### src/rtl/option_pkg.sv
// Option<T> encoding shared by option-carrying blocks.
// The tag sits in the MSB: 0 = Some, 1 = None. An Option<T> is $bits(T)+1 bits wide.
package option_pkg;

  localparam logic TAG_SOME = 1'b0;
  localparam logic TAG_NONE = 1'b1;

  // Widest Option this helper can build.
  localparam int unsigned OPT_MAX_W = 64;
  localparam int unsigned OPT_IDX_W = $clog2(OPT_MAX_W);

  // Width of Option<T> for a payload of payload_w bits.
  function automatic int unsigned option_width(input int unsigned payload_w);
    return payload_w + 1;
  endfunction

  // None with an all-zero payload; callers truncate to option_width(payload_w).
  function automatic logic [OPT_MAX_W-1:0] option_none(input int unsigned payload_w);
    logic [OPT_MAX_W-1:0] r;
    r = '0;
    r[OPT_IDX_W'(payload_w)] = TAG_NONE;
    return r;
  endfunction

endpackage

### src/rtl/option_rr_arbiter_if.sv
// Bus between N Option producers, the arbiter, and one sink.
//   req_i    : packed Option<int<W>> per requester, slot k at [k*(W+1) +: W+1]
//   ack_o    : one-hot combinational grant back to the requesters
//   ready_i  : sink accepts output__ this edge
//   output__ : registered Option<(uint<IDW>, int<W>)>
interface option_rr_arbiter_if #(
  parameter int unsigned N   = 4,
  parameter int unsigned W   = 16,
  parameter int unsigned IDW = (N > 1) ? $clog2(N) : 1
);
  logic [N*(W+1)-1:0] req_i;
  logic [N-1:0]       ack_o;
  logic               ready_i;
  logic [IDW+W:0]     output__;

  // Environment side: producers and sink.
  modport master (output req_i, output ready_i, input ack_o, input output__);
  // Arbiter side.
  modport slave  (input req_i, input ready_i, output ack_o, output output__);
endinterface

### src/rtl/option_rr_arbiter_pick.sv
// Combinational round-robin picker: first valid bit at or after ptr_i, wrapping.
//   valid_i  : request vector
//   ptr_i    : index with highest priority
//   found_o  : any valid bit set
//   idx_o    : chosen index
//   onehot_o : chosen index as one-hot (all zero when nothing found)
module rr_priority_pick #(
  parameter int unsigned N   = 4,
  parameter int unsigned IDW = (N > 1) ? $clog2(N) : 1
) (
  input  logic [N-1:0]   valid_i,
  input  logic [IDW-1:0] ptr_i,
  output logic           found_o,
  output logic [IDW-1:0] idx_o,
  output logic [N-1:0]   onehot_o
);

  localparam int unsigned N2 = 2 * N;

  logic [N2-1:0] dbl_c;
  logic [N2-1:0] mask_c;
  logic [N2-1:0] masked_c;
  int unsigned   pos_c;

  // Lower copy masked below ptr, upper copy intact: the lowest set bit of the
  // doubled vector is the first requester in rotated order.
  always_comb begin
    dbl_c  = {valid_i, valid_i};
    mask_c = '0;
    for (int j = 0; j < int'(N2); j++) begin
      mask_c[j] = (32'(j) >= 32'(ptr_i));
    end
    masked_c = dbl_c & mask_c;

    pos_c = 0;
    for (int j = int'(N2) - 1; j >= 0; j--) begin
      if (masked_c[j]) pos_c = 32'(j);
    end

    found_o = |masked_c;
    idx_o   = (pos_c >= N) ? IDW'(pos_c - N) : IDW'(pos_c);

    onehot_o = '0;
    for (int k = 0; k < int'(N); k++) begin
      onehot_o[k] = found_o && (idx_o == IDW'(k));
    end
  end

endmodule

### src/rtl/option_rr_arbiter.sv
// Round-robin arbiter: N Option<int<W>> producers share one sink through a
// 1-entry registered output stage holding Option<(id, value)>.
//   clk_i : clock, rising edge
//   rst_i : synchronous active-high reset
//   bus   : req_i / ack_o / ready_i / output__ (see option_rr_arbiter_if)
module option_rr_arbiter
  import option_pkg::*;
#(
  parameter int unsigned N = 4,
  parameter int unsigned W = 16
) (
  input logic                clk_i,
  input logic                rst_i,
  option_rr_arbiter_if.slave bus
);

  localparam int unsigned IDW   = (N > 1) ? $clog2(N) : 1;
  localparam int unsigned SLOTW = option_width(W);
  localparam int unsigned OUTW  = option_width(IDW + W);
  localparam logic [OUTW-1:0] OUT_NONE = OUTW'(option_none(OUTW - 1));

  logic [N-1:0]   valid_c;
  logic [W-1:0]   value_c [N];
  logic [W-1:0]   sel_value_c;
  logic           found_c;
  logic [IDW-1:0] idx_c;
  logic [N-1:0]   onehot_c;
  logic           load_c;
  logic           grant_c;

  logic [OUTW-1:0] out_d, out_q;
  logic [IDW-1:0]  ptr_d, ptr_q;

  // Unpack each slot; a request is Some when its tag bit is clear.
  for (genvar k = 0; k < int'(N); k++) begin : g_unpack
    assign valid_c[k] = (bus.req_i[k*SLOTW + W] == TAG_SOME);
    assign value_c[k] = bus.req_i[k*SLOTW +: W];
  end

  rr_priority_pick #(
    .N   (N),
    .IDW (IDW)
  ) u_pick (
    .valid_i  (valid_c),
    .ptr_i    (ptr_q),
    .found_o  (found_c),
    .idx_o    (idx_c),
    .onehot_o (onehot_c)
  );

  // Payload mux for the chosen slot.
  always_comb begin
    sel_value_c = '0;
    for (int k = 0; k < int'(N); k++) begin
      if (idx_c == IDW'(k)) sel_value_c = value_c[k];
    end
  end

  // Output slot can take a new value when empty or being drained this edge.
  assign load_c  = (out_q[OUTW-1] == TAG_NONE) || bus.ready_i;
  assign grant_c = load_c && found_c && !rst_i;

  assign bus.ack_o    = grant_c ? onehot_c : '0;
  assign bus.output__ = out_q;

  // Next output and pointer.
  always_comb begin
    out_d = out_q;
    ptr_d = ptr_q;
    if (load_c) begin
      if (found_c) begin
        out_d = {TAG_SOME, idx_c, sel_value_c};
        ptr_d = (idx_c == IDW'(N - 1)) ? '0 : IDW'(idx_c + 1'b1);
      end else begin
        out_d = OUT_NONE;
      end
    end
  end

  // Output stage and round-robin pointer.
  always_ff @(posedge clk_i) begin
    if (rst_i) begin
      out_q <= OUT_NONE;
      ptr_q <= '0;
    end else begin
      out_q <= out_d;
      ptr_q <= ptr_d;
    end
  end

endmodule

### src/flat_wrapper.sv
// flat-port wrapper written by rule: the top's interface ports become plain ports
module option_rr_arbiter_flat import option_pkg::*;
#(
  parameter int unsigned N = 4,
  parameter int unsigned W = 16
)
  (clk_i, rst_i, bus_req_i, bus_ready_i, bus_ack_o, bus_output__);
  option_rr_arbiter_if #(.N(N), .W(W)) bus_i ();
  input logic clk_i;
  input logic rst_i;
  input wire logic [$bits(bus_i.req_i)-1:0] bus_req_i;
  input wire logic [$bits(bus_i.ready_i)-1:0] bus_ready_i;
  output wire logic [$bits(bus_i.ack_o)-1:0] bus_ack_o;
  output wire logic [$bits(bus_i.output__)-1:0] bus_output__;
  assign bus_i.req_i = bus_req_i;
  assign bus_i.ready_i = bus_ready_i;
  assign bus_ack_o = bus_i.ack_o;
  assign bus_output__ = bus_i.output__;
  option_rr_arbiter #(.N(N), .W(W)) u_core (.clk_i(clk_i), .rst_i(rst_i), .bus(bus_i));
endmodule
### config.mk
export PLATFORM = ihp-sg13g2
export DESIGN_NAME = option_rr_arbiter_flat
export DESIGN_NICKNAME = d
export VERILOG_FILES = /design/src/rtl/option_pkg.sv /design/src/rtl/option_rr_arbiter_if.sv /design/src/rtl/option_rr_arbiter_pick.sv /design/src/rtl/option_rr_arbiter.sv /design/src/flat_wrapper.sv
export SDC_FILE = /design/constraint.sdc
export NUM_CORES = 1
export LEC_CHECK = 0
export BUFFER_PORTS_ARGS = -buffer_cell sg13g2_buf_4
export CAP_MARGIN = 20
export CORE_MARGIN = 35
export CORE_UTILIZATION = 43
export CTS_BUF_LIST = sg13g2_buf_8
export CTS_CLUSTER_SIZE = 4
export DETAILED_ROUTE_END_ITERATION = 10
export PLACE_DENSITY = 0.78
export SLEW_MARGIN = 15
export SYNTH_ARGS = -nofsm -noshare
export SYNTH_HDL_FRONTEND = slang
export SYNTH_SLANG_ARGS = --single-unit
### constraint.sdc
create_clock -name clk_i -period 1.07 [get_ports clk_i]
set_clock_uncertainty 0.05 [all_clocks]
set_input_delay 0.107 -clock clk_i [delete_from_list [all_inputs] [get_ports clk_i]]
set_output_delay 0.107 -clock clk_i [all_outputs]
set_load 0.005 [all_outputs]
==> results.ini, run 1 <==
[status]
result_of_the_run=finished with violations
failing_checks=setup timing

[cts]
cts_max_level=2
post_cts_hold_buffer_count=0
clkLatencyLatePin_ns=0.14
cts_max_path_buffers=2
clkTransAtPathRegs_ns=0.03
cts_tree=built
numClockSinks=21
root_buffer=sg13g2_buf_8
tritoncts_buffers=5

[timing]
setup_violations=21
drv_slew=0
final.period_utilization=1.100
final_total_negative_setup_slack_ns=-1.456
max-slew-margin-rel=0.9269
hold_viol_final=0
unrepaired_setup_endpoints_after_global_routing=true
drv_fanout=0
max_clock_freq_mhz=849.8
worst_slew_pin_slew_ns=0.1834
finalCriticalPeriod_ns=1.177
worst_slack_ns=-0.1068

[power]
cellPowerDensity_nw_per_um2=527.6
switching_share_of_power=0.2183
share_clk_of_total_power=0.237
design_power_total_mw=2.423
power.share.combinational=0.264
vdd_ir_drop_max_mv=2.695
netSwitchingPower_mw=0.5289
p_int_mw=1.894
power.share.sequential=0.499
p_leak_nw=129.6

[routing]
drt_iter0_markers=125
antenna_left=0
dr_total_vias=1881
drt-wirelength-per-cell_um=30.38
avgViaCountPerCell=5.516
drcViolationCount=0
drt-total-wl_um=10360
drt_pass1_iterations=4

[logic_synthesis]
synth-main-ff-cell=sg13g2_dfrbpq_1
synthTopCellsByArea=sg13g2_dfrbpq_1 37%, sg13g2_a221oi_1 9.9%, sg13g2_o21ai_1 7.5%
synth_top_area_frac=0.3709
synth_commonest_cells=23 x sg13g2_o21ai_1, 21 x sg13g2_and2_1, 21 x sg13g2_dfrbpq_1
yosys.cell_count.top_type=sg13g2_o21ai_1
ys_ff_latch=21
yosys.area.top_type=sg13g2_dfrbpq_1
cell_area_after_synthesis_um2=2774
cell_variety_after_synth=27
syn_area_per_cell_um2=15.08
ys.warnings.count=1
synthesis.instances=184
yosysSeqAreaShare=0.3709

[die]
design.die.area_um2=22600
io-pin-count=94
dieHeight_um=150.3
placementRows=20
floorplan.core_area_um2=6060
die_w_um=150.3
initial_core_util=0.4578
tapcell.inserted=0

[global_route]
global_route.overflow_total=0
antenna_found_initial=0
first_global_vias=1916
wire_length_of_the_first_global_routing_pass_um=14120
grt_util_all_layers=0.05913
grt_max_degree=9

[placement]
placed_cells_incl_taps=318
place_hpwl_um=8686
buffer_ports.inserted=93
last_weighted_congestion_value_of_the_routability_driven_placer=0.5723

[flow_run]
timing.max_cap.violations=0

[setup_path]
critPathLaunch=u_core.ptr_q[1]$_SDFFE_PP0P_
critPathKind=reg2reg
cell_chain_of_the_critical_path=buf_1 > nor2b_1 > a221oi_1 > buf_2 > buf_4 > nor3_1 > a221oi_1 > o21ai_1
timing.critical_path.max_delay_family=compound AO/OA/AOI/OAI gates
r2r-end=u_core.bus.output__[7]$_SDFFE_PP0P_
timing.critical_path.from_type=flip-flop
crit_path_arrival_time_ns=1.14
reg2reg_setup_slack_ns=-0.11
critPathMostFrequentCell=sg13g2_a221oi_1
cpPeakStageDelay_ns=0.22
reg2regPathDepth=8
cp_slowest_cell=sg13g2_dfrbpq_2
crit_required_ns=1.04
critPathCaptureType=flip-flop
critical_path_buf_inv_count=3
crit-reg2reg-launch=u_core.ptr_q[1]$_SDFFE_PP0P_
path_max_fanout=7

[worst_hold_path]
timing.hold.worst.start=rst_i
hold_path.class=in2reg
worstHoldPathCells=2
hold_path_end=u_core.ptr_q[1]$_SDFFE_PP0P_

[cells_and_area]
fin_util=0.7578
syn2layout_area_growth_pct=65.53
final_cell_count_without_fillers=341
diodes=0
post_route_cells_drive_above_1_share=0.3812
num-nets-final=411

==> area by class of cell <==
| class | instances | area, um2 |
|---|---|---|
| clock buffers | 5 | 117.9 |
| clock inverters | 3 | 16.33 |
| fillers | 297 | 1468 |
| inverters | 19 | 110.7 |
| multi-input cells | 127 | 1335 |
| flip-flops and latches | 21 | 1032 |
| tie cells | 21 | 152.4 |
| repair buffers | 145 | 1827 |
==> placed cells by master (no fill, tap or decap), types with 5 or more instances in the layout <==
master,synthesis,layout
sg13g2_a21oi_1,6,5
sg13g2_and2_1,21,20
sg13g2_dfrbpq_1,21,19
sg13g2_buf_2,1,12
sg13g2_nor3_1,18,16
sg13g2_a221oi_1,19,19
sg13g2_buf_1,0,33
sg13g2_inv_1,18,20
sg13g2_buf_4,6,97
sg13g2_a22oi_1,18,18
sg13g2_nor2_1,5,5
sg13g2_o21ai_1,23,23
sg13g2_tiehi,1,21
sg13g2_buf_8,8,8
==> stage by stage <==
stage	cell area (um2)	worst slack [ns]	hold WS [ns]
floorplan	2919	0.04073	0.1097
global placement	4255	-0.08884	0.2181
detailed placement	4255	-0.1121	0.2221
CTS	4512	-0.09396	0.06757
global route	4592	-0.1811	0.06726
finish	4592	-0.1068	0.07034
==> cell families after synthesis <==
| logic type | Yosys count | synth area share |
|---|---|---|
| other | 1 | 0.002617 |
| buffers and inverters | 35 | 0.1570 |
| AND/OR/NAND/NOR | 61 | 0.2048 |
| AO/OA/AOI/OAI | 66 | 0.2647 |
| flip-flops | 21 | 0.3709 |
==> state kept, by name (all words and copies together) (netlist names) <==
name	flops
u_core.ptr_q	2
u_core.bus.output__	19
==> routing by layer <==
| layer | part of all wire | up-vias | GRT usage | routed length [um] |
|---|---|---|---|---|
| Metal3 | 0.47 | 48 | 0.09824 | 4826 |
| Metal4 | 0.027 | 2 | 0 | 275 |
| Metal5 | 0.00097 | - | 0 | 10 |
| Metal1 | - | 983 | - | - |
| Metal2 | 0.51 | 848 | 0.1429 | 5248 |
==> repair_timing <==
item	in CTS	in global routing
setup buffers	14	3
endpoints found under the setup margin	20	23
pin swaps	9	10
resized for setup	9	11
==> power by group through the flow <==
stage | combinational, mW | sequential (mW) | clock, mW
2_1_floorplan | 0.286 | 1.21 | 0
3_3_place_gp | 0.572 | 1.21 | 0
3_5_place_dp | 0.581 | 1.21 | 0
4_1_cts | 0.609 | 1.21 | 0.584
5_1_grt | 0.692 | 1.21 | 0.605
6_report | 0.640 | 1.21 | 0.574
==> how the worst max path moves through the flow <==
stage,endpoint,slack [ns],cells after the start
floorplan,u_core.bus.output__[0]$_SDFFE_PP0P_,0.04,8
global placement,u_core.bus.output__[14]$_SDFFE_PP0P_,-0.09,7
detailed placement,u_core.bus.output__[14]$_SDFFE_PP0P_,-0.11,7
CTS,bus_ack_o[1],-0.09,6
global route,u_core.bus.output__[7]$_SDFFE_PP0P_,-0.18,8
finish,u_core.bus.output__[7]$_SDFFE_PP0P_,-0.11,8
Power figures use the tool's default switching activity.
==> inputs of run 2 (changes only) <==
GPL_ROUTABILITY_DRIVEN = 0   (was not set)
PLACE_DENSITY = not set   (was 0.78)
PLACE_DENSITY_LB_ADDON = 0.2   (was not set)
==> results.ini, run 2 (synthesis gave the netlist of run 1 again) <==
[die]
dieHeight_um=150.3  ; unchanged
io-pin-count=94  ; unchanged
tapcell.inserted=0  ; unchanged
design.die.area_um2=22600  ; unchanged
placementRows=20  ; unchanged
floorplan.core_area_um2=6060  ; unchanged
die_w_um=150.3  ; unchanged
initial_core_util=0.4578  ; unchanged

[timing]
worst_slack_ns=-0.1549  ; -0.04812 ns
max_clock_freq_mhz=816.4  ; -3.9%
hold_viol_final=0  ; unchanged
finalCriticalPeriod_ns=1.225  ; +0.04812 ns
final.period_utilization=1.145  ; +0.04497
setup_violations=21  ; unchanged
unrepaired_setup_endpoints_after_global_routing=true
drv_slew=0  ; unchanged
max-slew-margin-rel=0.9098  ; -0.01702
drv_fanout=0  ; unchanged
worst_slew_pin_slew_ns=0.2261  ; +0.04268 ns

[worst_hold_path]
worstHoldPathCells=2  ; unchanged
timing.hold.worst.start=rst_i
hold_path_end=u_core.ptr_q[1]$_SDFFE_PP0P_
hold_path.class=in2reg

[setup_path]
reg2reg_setup_slack_ns=-0.15  ; -0.05 ns
critPathCaptureType=output pin
critPathMostFrequentCell=sg13g2_buf_8
cell_chain_of_the_critical_path=inv_4 > o21ai_1 > a221oi_1 > buf_2 > buf_8 > and2_1 > buf_8
reg2regPathDepth=9  ; +1
path_max_fanout=4  ; -3
crit_path_arrival_time_ns=1.07  ; -0.07 ns
cp_slowest_cell=sg13g2_a221oi_1
crit-reg2reg-launch=u_core.ptr_q[1]$_SDFFE_PP0P_
timing.critical_path.from_type=flip-flop
r2r-end=u_core.bus.output__[12]$_SDFFE_PP0P_
cpPeakStageDelay_ns=0.22  ; about the same
critPathLaunch=u_core.ptr_q[1]$_SDFFE_PP0P_
timing.critical_path.max_delay_family=buffers and inverters
critPathKind=reg2out
crit_required_ns=0.91  ; -0.13 ns
critical_path_buf_inv_count=4  ; +1

[cells_and_area]
largest_register_ff_count=19  ; unchanged
num-nets-final=413  ; +0.49%
syn2layout_area_growth_pct=67.17
layout_commonest_cell=sg13g2_buf_4
finalInstanceArea_um2=4638  ; +0.99%
post_route_cells_drive_above_1_share=0.3790  ; -0.002223
mostFrequentLayoutCells=94 x sg13g2_buf_4, 32 x sg13g2_buf_1, 23 x sg13g2_o21ai_1
diodes=0  ; unchanged

[routing]
avgViaCountPerCell=5.461  ; -1.0%
wirelength_metal2_um=5636  ; +7.4%
drt-wirelength-per-cell_um=29.45  ; -3.1%
drt_pass1_iterations=4  ; unchanged
antenna_left=0  ; unchanged
dr_total_vias=1873  ; -0.43%
routed-wl-metal4_um=368  ; +34%
drcViolationCount=0  ; unchanged
drt_iter0_markers=117  ; -6.4%
dr_wl_metal3_um=4094  ; -15%
top_layer=Metal4
drt-total-wl_um=10100  ; -2.5%

[power]
p_leak_nw=129.9  ; +0.17%
cellPowerDensity_nw_per_um2=526.2  ; -0.26%
vdd_ir_drop_max_mv=4.850  ; +80%

[cts]
tritoncts_buffers=5  ; unchanged
cts_max_level=2  ; unchanged
numClockSinks=21  ; unchanged
root_buffer=sg13g2_buf_8
cts_tree=built
clkTransAtPathRegs_ns=0.03  ; about the same
cts_max_path_buffers=2  ; unchanged
clkLatencyLatePin_ns=0.14  ; about the same

[flow_run]
timing.max_cap.violations=0  ; unchanged

[global_route]
wire_length_of_the_first_global_routing_pass_um=14540  ; +3.0%
first_global_vias=1928  ; +0.63%
antenna_found_initial=0  ; unchanged
global_route.overflow_total=0  ; unchanged
grt_util_all_layers=0.06109  ; +0.001952
grt_max_degree=9  ; unchanged

[placement]
buffer_ports.inserted=93  ; unchanged
placement.setup.worst_slack_ns=-0.1127  ; -0.0005550 ns
dpl_cell_area_um2=4378  ; +2.9%
place_hpwl_um=8696  ; +0.11%

[status]
result_of_the_run=finished with violations
failing_checks=setup timing

run 2: cell count changes in the layout (fill, tap and decap cells not counted), sizes merged:
cell and change:
buf +2
run 2: metal layers:
| metal | vias up | track usage |
|---|---|---|
| Metal2 | 820 | 0.1601 |
| Metal3 | 66 | 0.09160 |
| Metal5 | - | 0 |
| Metal1 | 987 | - |
| Metal4 | 0 | 0 |
run 2: worst max path at each step:
stage	end	slack, ns	cells after the start
2_1_floorplan	u_core.bus.output__[0]$_SDFFE_PP0P_	0.04	8
3_3_place_gp	u_core.bus.output__[10]$_SDFFE_PP0P_	-0.09	7
3_5_place_dp	u_core.bus.output__[10]$_SDFFE_PP0P_	-0.11	7
4_1_cts	bus_ack_o[1]	-0.17	7
5_1_grt	bus_ack_o[1]	-0.22	7
6_report	bus_ack_o[1]	-0.15	7
run 2: what timing repair did:
| item | in CTS | in global routing |
|---|---|---|
| hold endpoints to repair | 0 | 0 |
| setup endpoints to repair | 21 | 23 |
| gates resized for setup | 9 | 4 |
| pin swaps | 11 | 6 |
| setup buffers | 11 | 1 |
| hold buffers | 0 | 0 |
run 2: metrics by stage:
stage | utilization | std cells | hold slack, ns | power, mW | TNS, ns
after floorplan | - | 204 | 0.1097 | 1.493 | 0
final | 0.7653 | 343 | 0.06743 | 2.440 | -2.414
after CTS | 0.7614 | 342 | 0.05818 | 2.444 | -2.264
after global routing | 0.7653 | 343 | 0.05844 | 2.543 | -3.771
after global placement | 0.7225 | 324 | 0.2188 | 1.827 | -0.6080
after detailed placement | 0.7225 | 324 | 0.2170 | 1.838 | -1.435
run 2: where the power goes:
| part | switching (mW) | internal, mW | total, mW |
|---|---|---|---|
| logic | 0.273 | 0.384 | 0.657 |
| registers | 0.0347 | 1.17 | 1.21 |
| clock network | 0.222 | 0.353 | 0.575 |
run 2: final cells by class:
cell class	count	area (um2)
clock inverter	3	16.33
clock buffer	5	117.9
multi-input combinational	127	1319
inverter	19	110.7
fill	291	1422
timing repair buffer	147	1889
tie	21	152.4
sequential	21	1032
==> inputs of run 3 (changes only) <==
--- a/config.mk
+++ b/config.mk
@@ -8,5 +8,5 @@
 export BUFFER_PORTS_ARGS = -buffer_cell sg13g2_buf_4
 export CAP_MARGIN = 20
-export CORE_MARGIN = 35
+export CORE_MARGIN = 24
 export CORE_UTILIZATION = 43
 export CTS_BUF_LIST = sg13g2_buf_8
==> constraint.sdc (replaced) <==
create_clock -name clk_i -period 1.07 [get_ports clk_i]
set_clock_uncertainty 0.05 [all_clocks]
set_input_delay 0.214 -clock clk_i [delete_from_list [all_inputs] [get_ports clk_i]]
set_output_delay 0.214 -clock clk_i [all_outputs]
set_load 0.005 [all_outputs]
==> results.ini, run 3 (synthesis gave the netlist of run 1 again) <==
[status]
result_of_the_run=finished with violations
failing_checks=setup timing

[routing]
drt_iter0_markers=152  ; +30%
drt-total-wl_um=9586  ; -5.1%
avgViaCountPerCell=5.587  ; +2.3%
antenna_left=0  ; unchanged
drt_pass1_iterations=4  ; unchanged
dr_total_vias=1961  ; +4.7%
drt-wirelength-per-cell_um=27.31  ; -7.3%
drcViolationCount=0  ; unchanged

[cts]
cts_max_level=2  ; unchanged
post_cts_hold_buffer_count=0  ; unchanged
tritoncts_buffers=5  ; unchanged
clkLatencyLatePin_ns=0.14  ; about the same
cts_max_path_buffers=2  ; unchanged
clkTransAtPathRegs_ns=0.03  ; about the same
root_buffer=sg13g2_buf_8
numClockSinks=21  ; unchanged
cts_tree=built

[power]
p_leak_nw=127.0  ; -2.2%
design_power_total_mw=2.534  ; +3.9%
cellPowerDensity_nw_per_um2=517.0  ; -1.8%
vdd_ir_drop_max_mv=13.13  ; +170%

[cells_and_area]
n_fill_cell=244  ; -16%
multiInputGateArea_um2=1335  ; +1.2%
diodes=0  ; unchanged
syn2layout_area_growth_pct=76.72
register_area_um2=1032  ; unchanged
num-nets-final=421  ; +1.9%
fin_util=0.8090  ; +0.04371
largest_register_ff_count=19  ; unchanged
mostFrequentLayoutCells=95 x sg13g2_buf_4, 34 x sg13g2_buf_1, 23 x sg13g2_o21ai_1
post_route_cells_drive_above_1_share=0.3989  ; +0.01985
layout_commonest_cell=sg13g2_buf_4
finalInstanceArea_um2=4903  ; +5.7%
final_cell_count_without_fillers=351  ; +2.3%

[die]
die_w_um=128.3  ; -15%
dieHeight_um=128.3  ; -15%
floorplan.core_area_um2=6060  ; unchanged
tapcell.inserted=0  ; unchanged
placementRows=20  ; unchanged
io-pin-count=94  ; unchanged
design.die.area_um2=16470  ; -27%
initial_core_util=0.4578  ; unchanged

[global_route]
global_route.overflow_total=0  ; unchanged
grt_util_all_layers=0.07899  ; +0.01790
wire_length_of_the_first_global_routing_pass_um=14030  ; -3.5%
antenna_found_initial=0  ; unchanged
first_global_vias=1944  ; +0.83%
grt_max_degree=9  ; unchanged

[timing]
max-slew-margin-rel=0.9276  ; +0.01778
unrepaired_setup_endpoints_after_global_routing=true
finalCriticalPeriod_ns=1.278  ; +0.05300 ns
hold_viol_final=0  ; unchanged
setup_violations=22  ; +4.8%
final.period_utilization=1.194  ; +0.04953
final_total_negative_setup_slack_ns=-3.186  ; -0.7718 ns
timing.hold.ws_ns=0.1758  ; +0.1084 ns
drv_slew=0  ; unchanged
max_clock_freq_mhz=782.6  ; -4.1%
drv_fanout=0  ; unchanged
worst_slack_ns=-0.2079  ; -0.05300 ns
worst_slew_pin_slew_ns=0.1815  ; -0.04458 ns

[placement]
placement.setup.worst_slack_ns=-0.1506  ; -0.03792 ns
place_hpwl_um=7656  ; -12%
dpl_cell_area_um2=4454  ; +1.7%
placed_cells_incl_taps=329  ; +1.5%
buffer_ports.inserted=93  ; unchanged

[setup_path]
cpPeakStageDelay_ns=0.22  ; about the same
crit_path_arrival_time_ns=1.01  ; -0.06 ns
cell_chain_of_the_critical_path=inv_4 > o21ai_1 > a221oi_1 > buf_4 > and2_1 > buf_8
crit_required_ns=0.81  ; -0.10 ns
critical_path_buf_inv_count=3  ; -1
reg2regPathDepth=9  ; unchanged
critPathKind=reg2out
cp_slowest_cell=sg13g2_dfrbpq_2
path_max_fanout=5  ; +1
timing.critical_path.max_delay_family=buffers and inverters
critPathCaptureType=output pin
timing.critical_path.from_type=flip-flop
critical_path_depth=6  ; -1

[flow_run]
timing.max_cap.violations=0  ; unchanged

[worst_hold_path]
worstHoldPathCells=2  ; unchanged
hold_path.class=in2reg

run 3: path summary, 6_finish.rpt:
path	from	slack, ns	endpoint
setup / recovery	u_core.ptr_q[1]$_SDFFE_PP0P_	-0.21	bus_ack_o[1]
hold reg to reg	u_core.bus.output__[16]$_SDFFE_PP0P_	0.26	u_core.bus.output__[16]$_SDFFE_PP0P_
hold / removal	rst_i	0.18	u_core.ptr_q[1]$_SDFFE_PP0P_
setup reg to reg	u_core.ptr_q[1]$_SDFFE_PP0P_	-0.18	u_core.bus.output__[0]$_SDFFE_PP0P_
run 3: layout make-up:
cell class / count / area share
multi-input combinational: 127 / 0.2724
clock inverter: 3 / 0.003331
timing repair buffer: 155 / 0.4360
tie: 21 / 0.03109
inverter: 19 / 0.02258
clock buffer: 5 / 0.02406
sequential: 21 / 0.2106
run 3: what timing repair did:
action | CTS | global route
setup buffers | 13 | 3
endpoints found under the setup margin | 20 | 24
pin swaps | 14 | 9
gates resized for setup | 15 | 10
cloned | 0 | 0
run 3: power breakdown:
part	switching, mW	internal [mW]
clock	0.229	0.353
sequential	0.0371	1.17
combinational	0.288	0.453
total	0.554	1.98
run 3: routing by layer:
layer / up-vias / global-route usage / part of all wire / wire, um
Metal5: - / 0 / 0.0019 / 18
Metal3: 81 / 0.1051 / 0.37 / 3553
Metal2: 874 / 0.2215 / 0.57 / 5503
Metal4: 2 / 0.004011 / 0.053 / 511
Metal1: 1004 / - / - / -
run 3: worst reg2reg max path: cells and delay by family, from the launching register on:
kind	cells	stage delay, ns
buffers and inverters	5	0.46
AOI/OAI and AO/OA	3	0.35
DFF	1	0.22
and+or+nand+nor	1	0.04
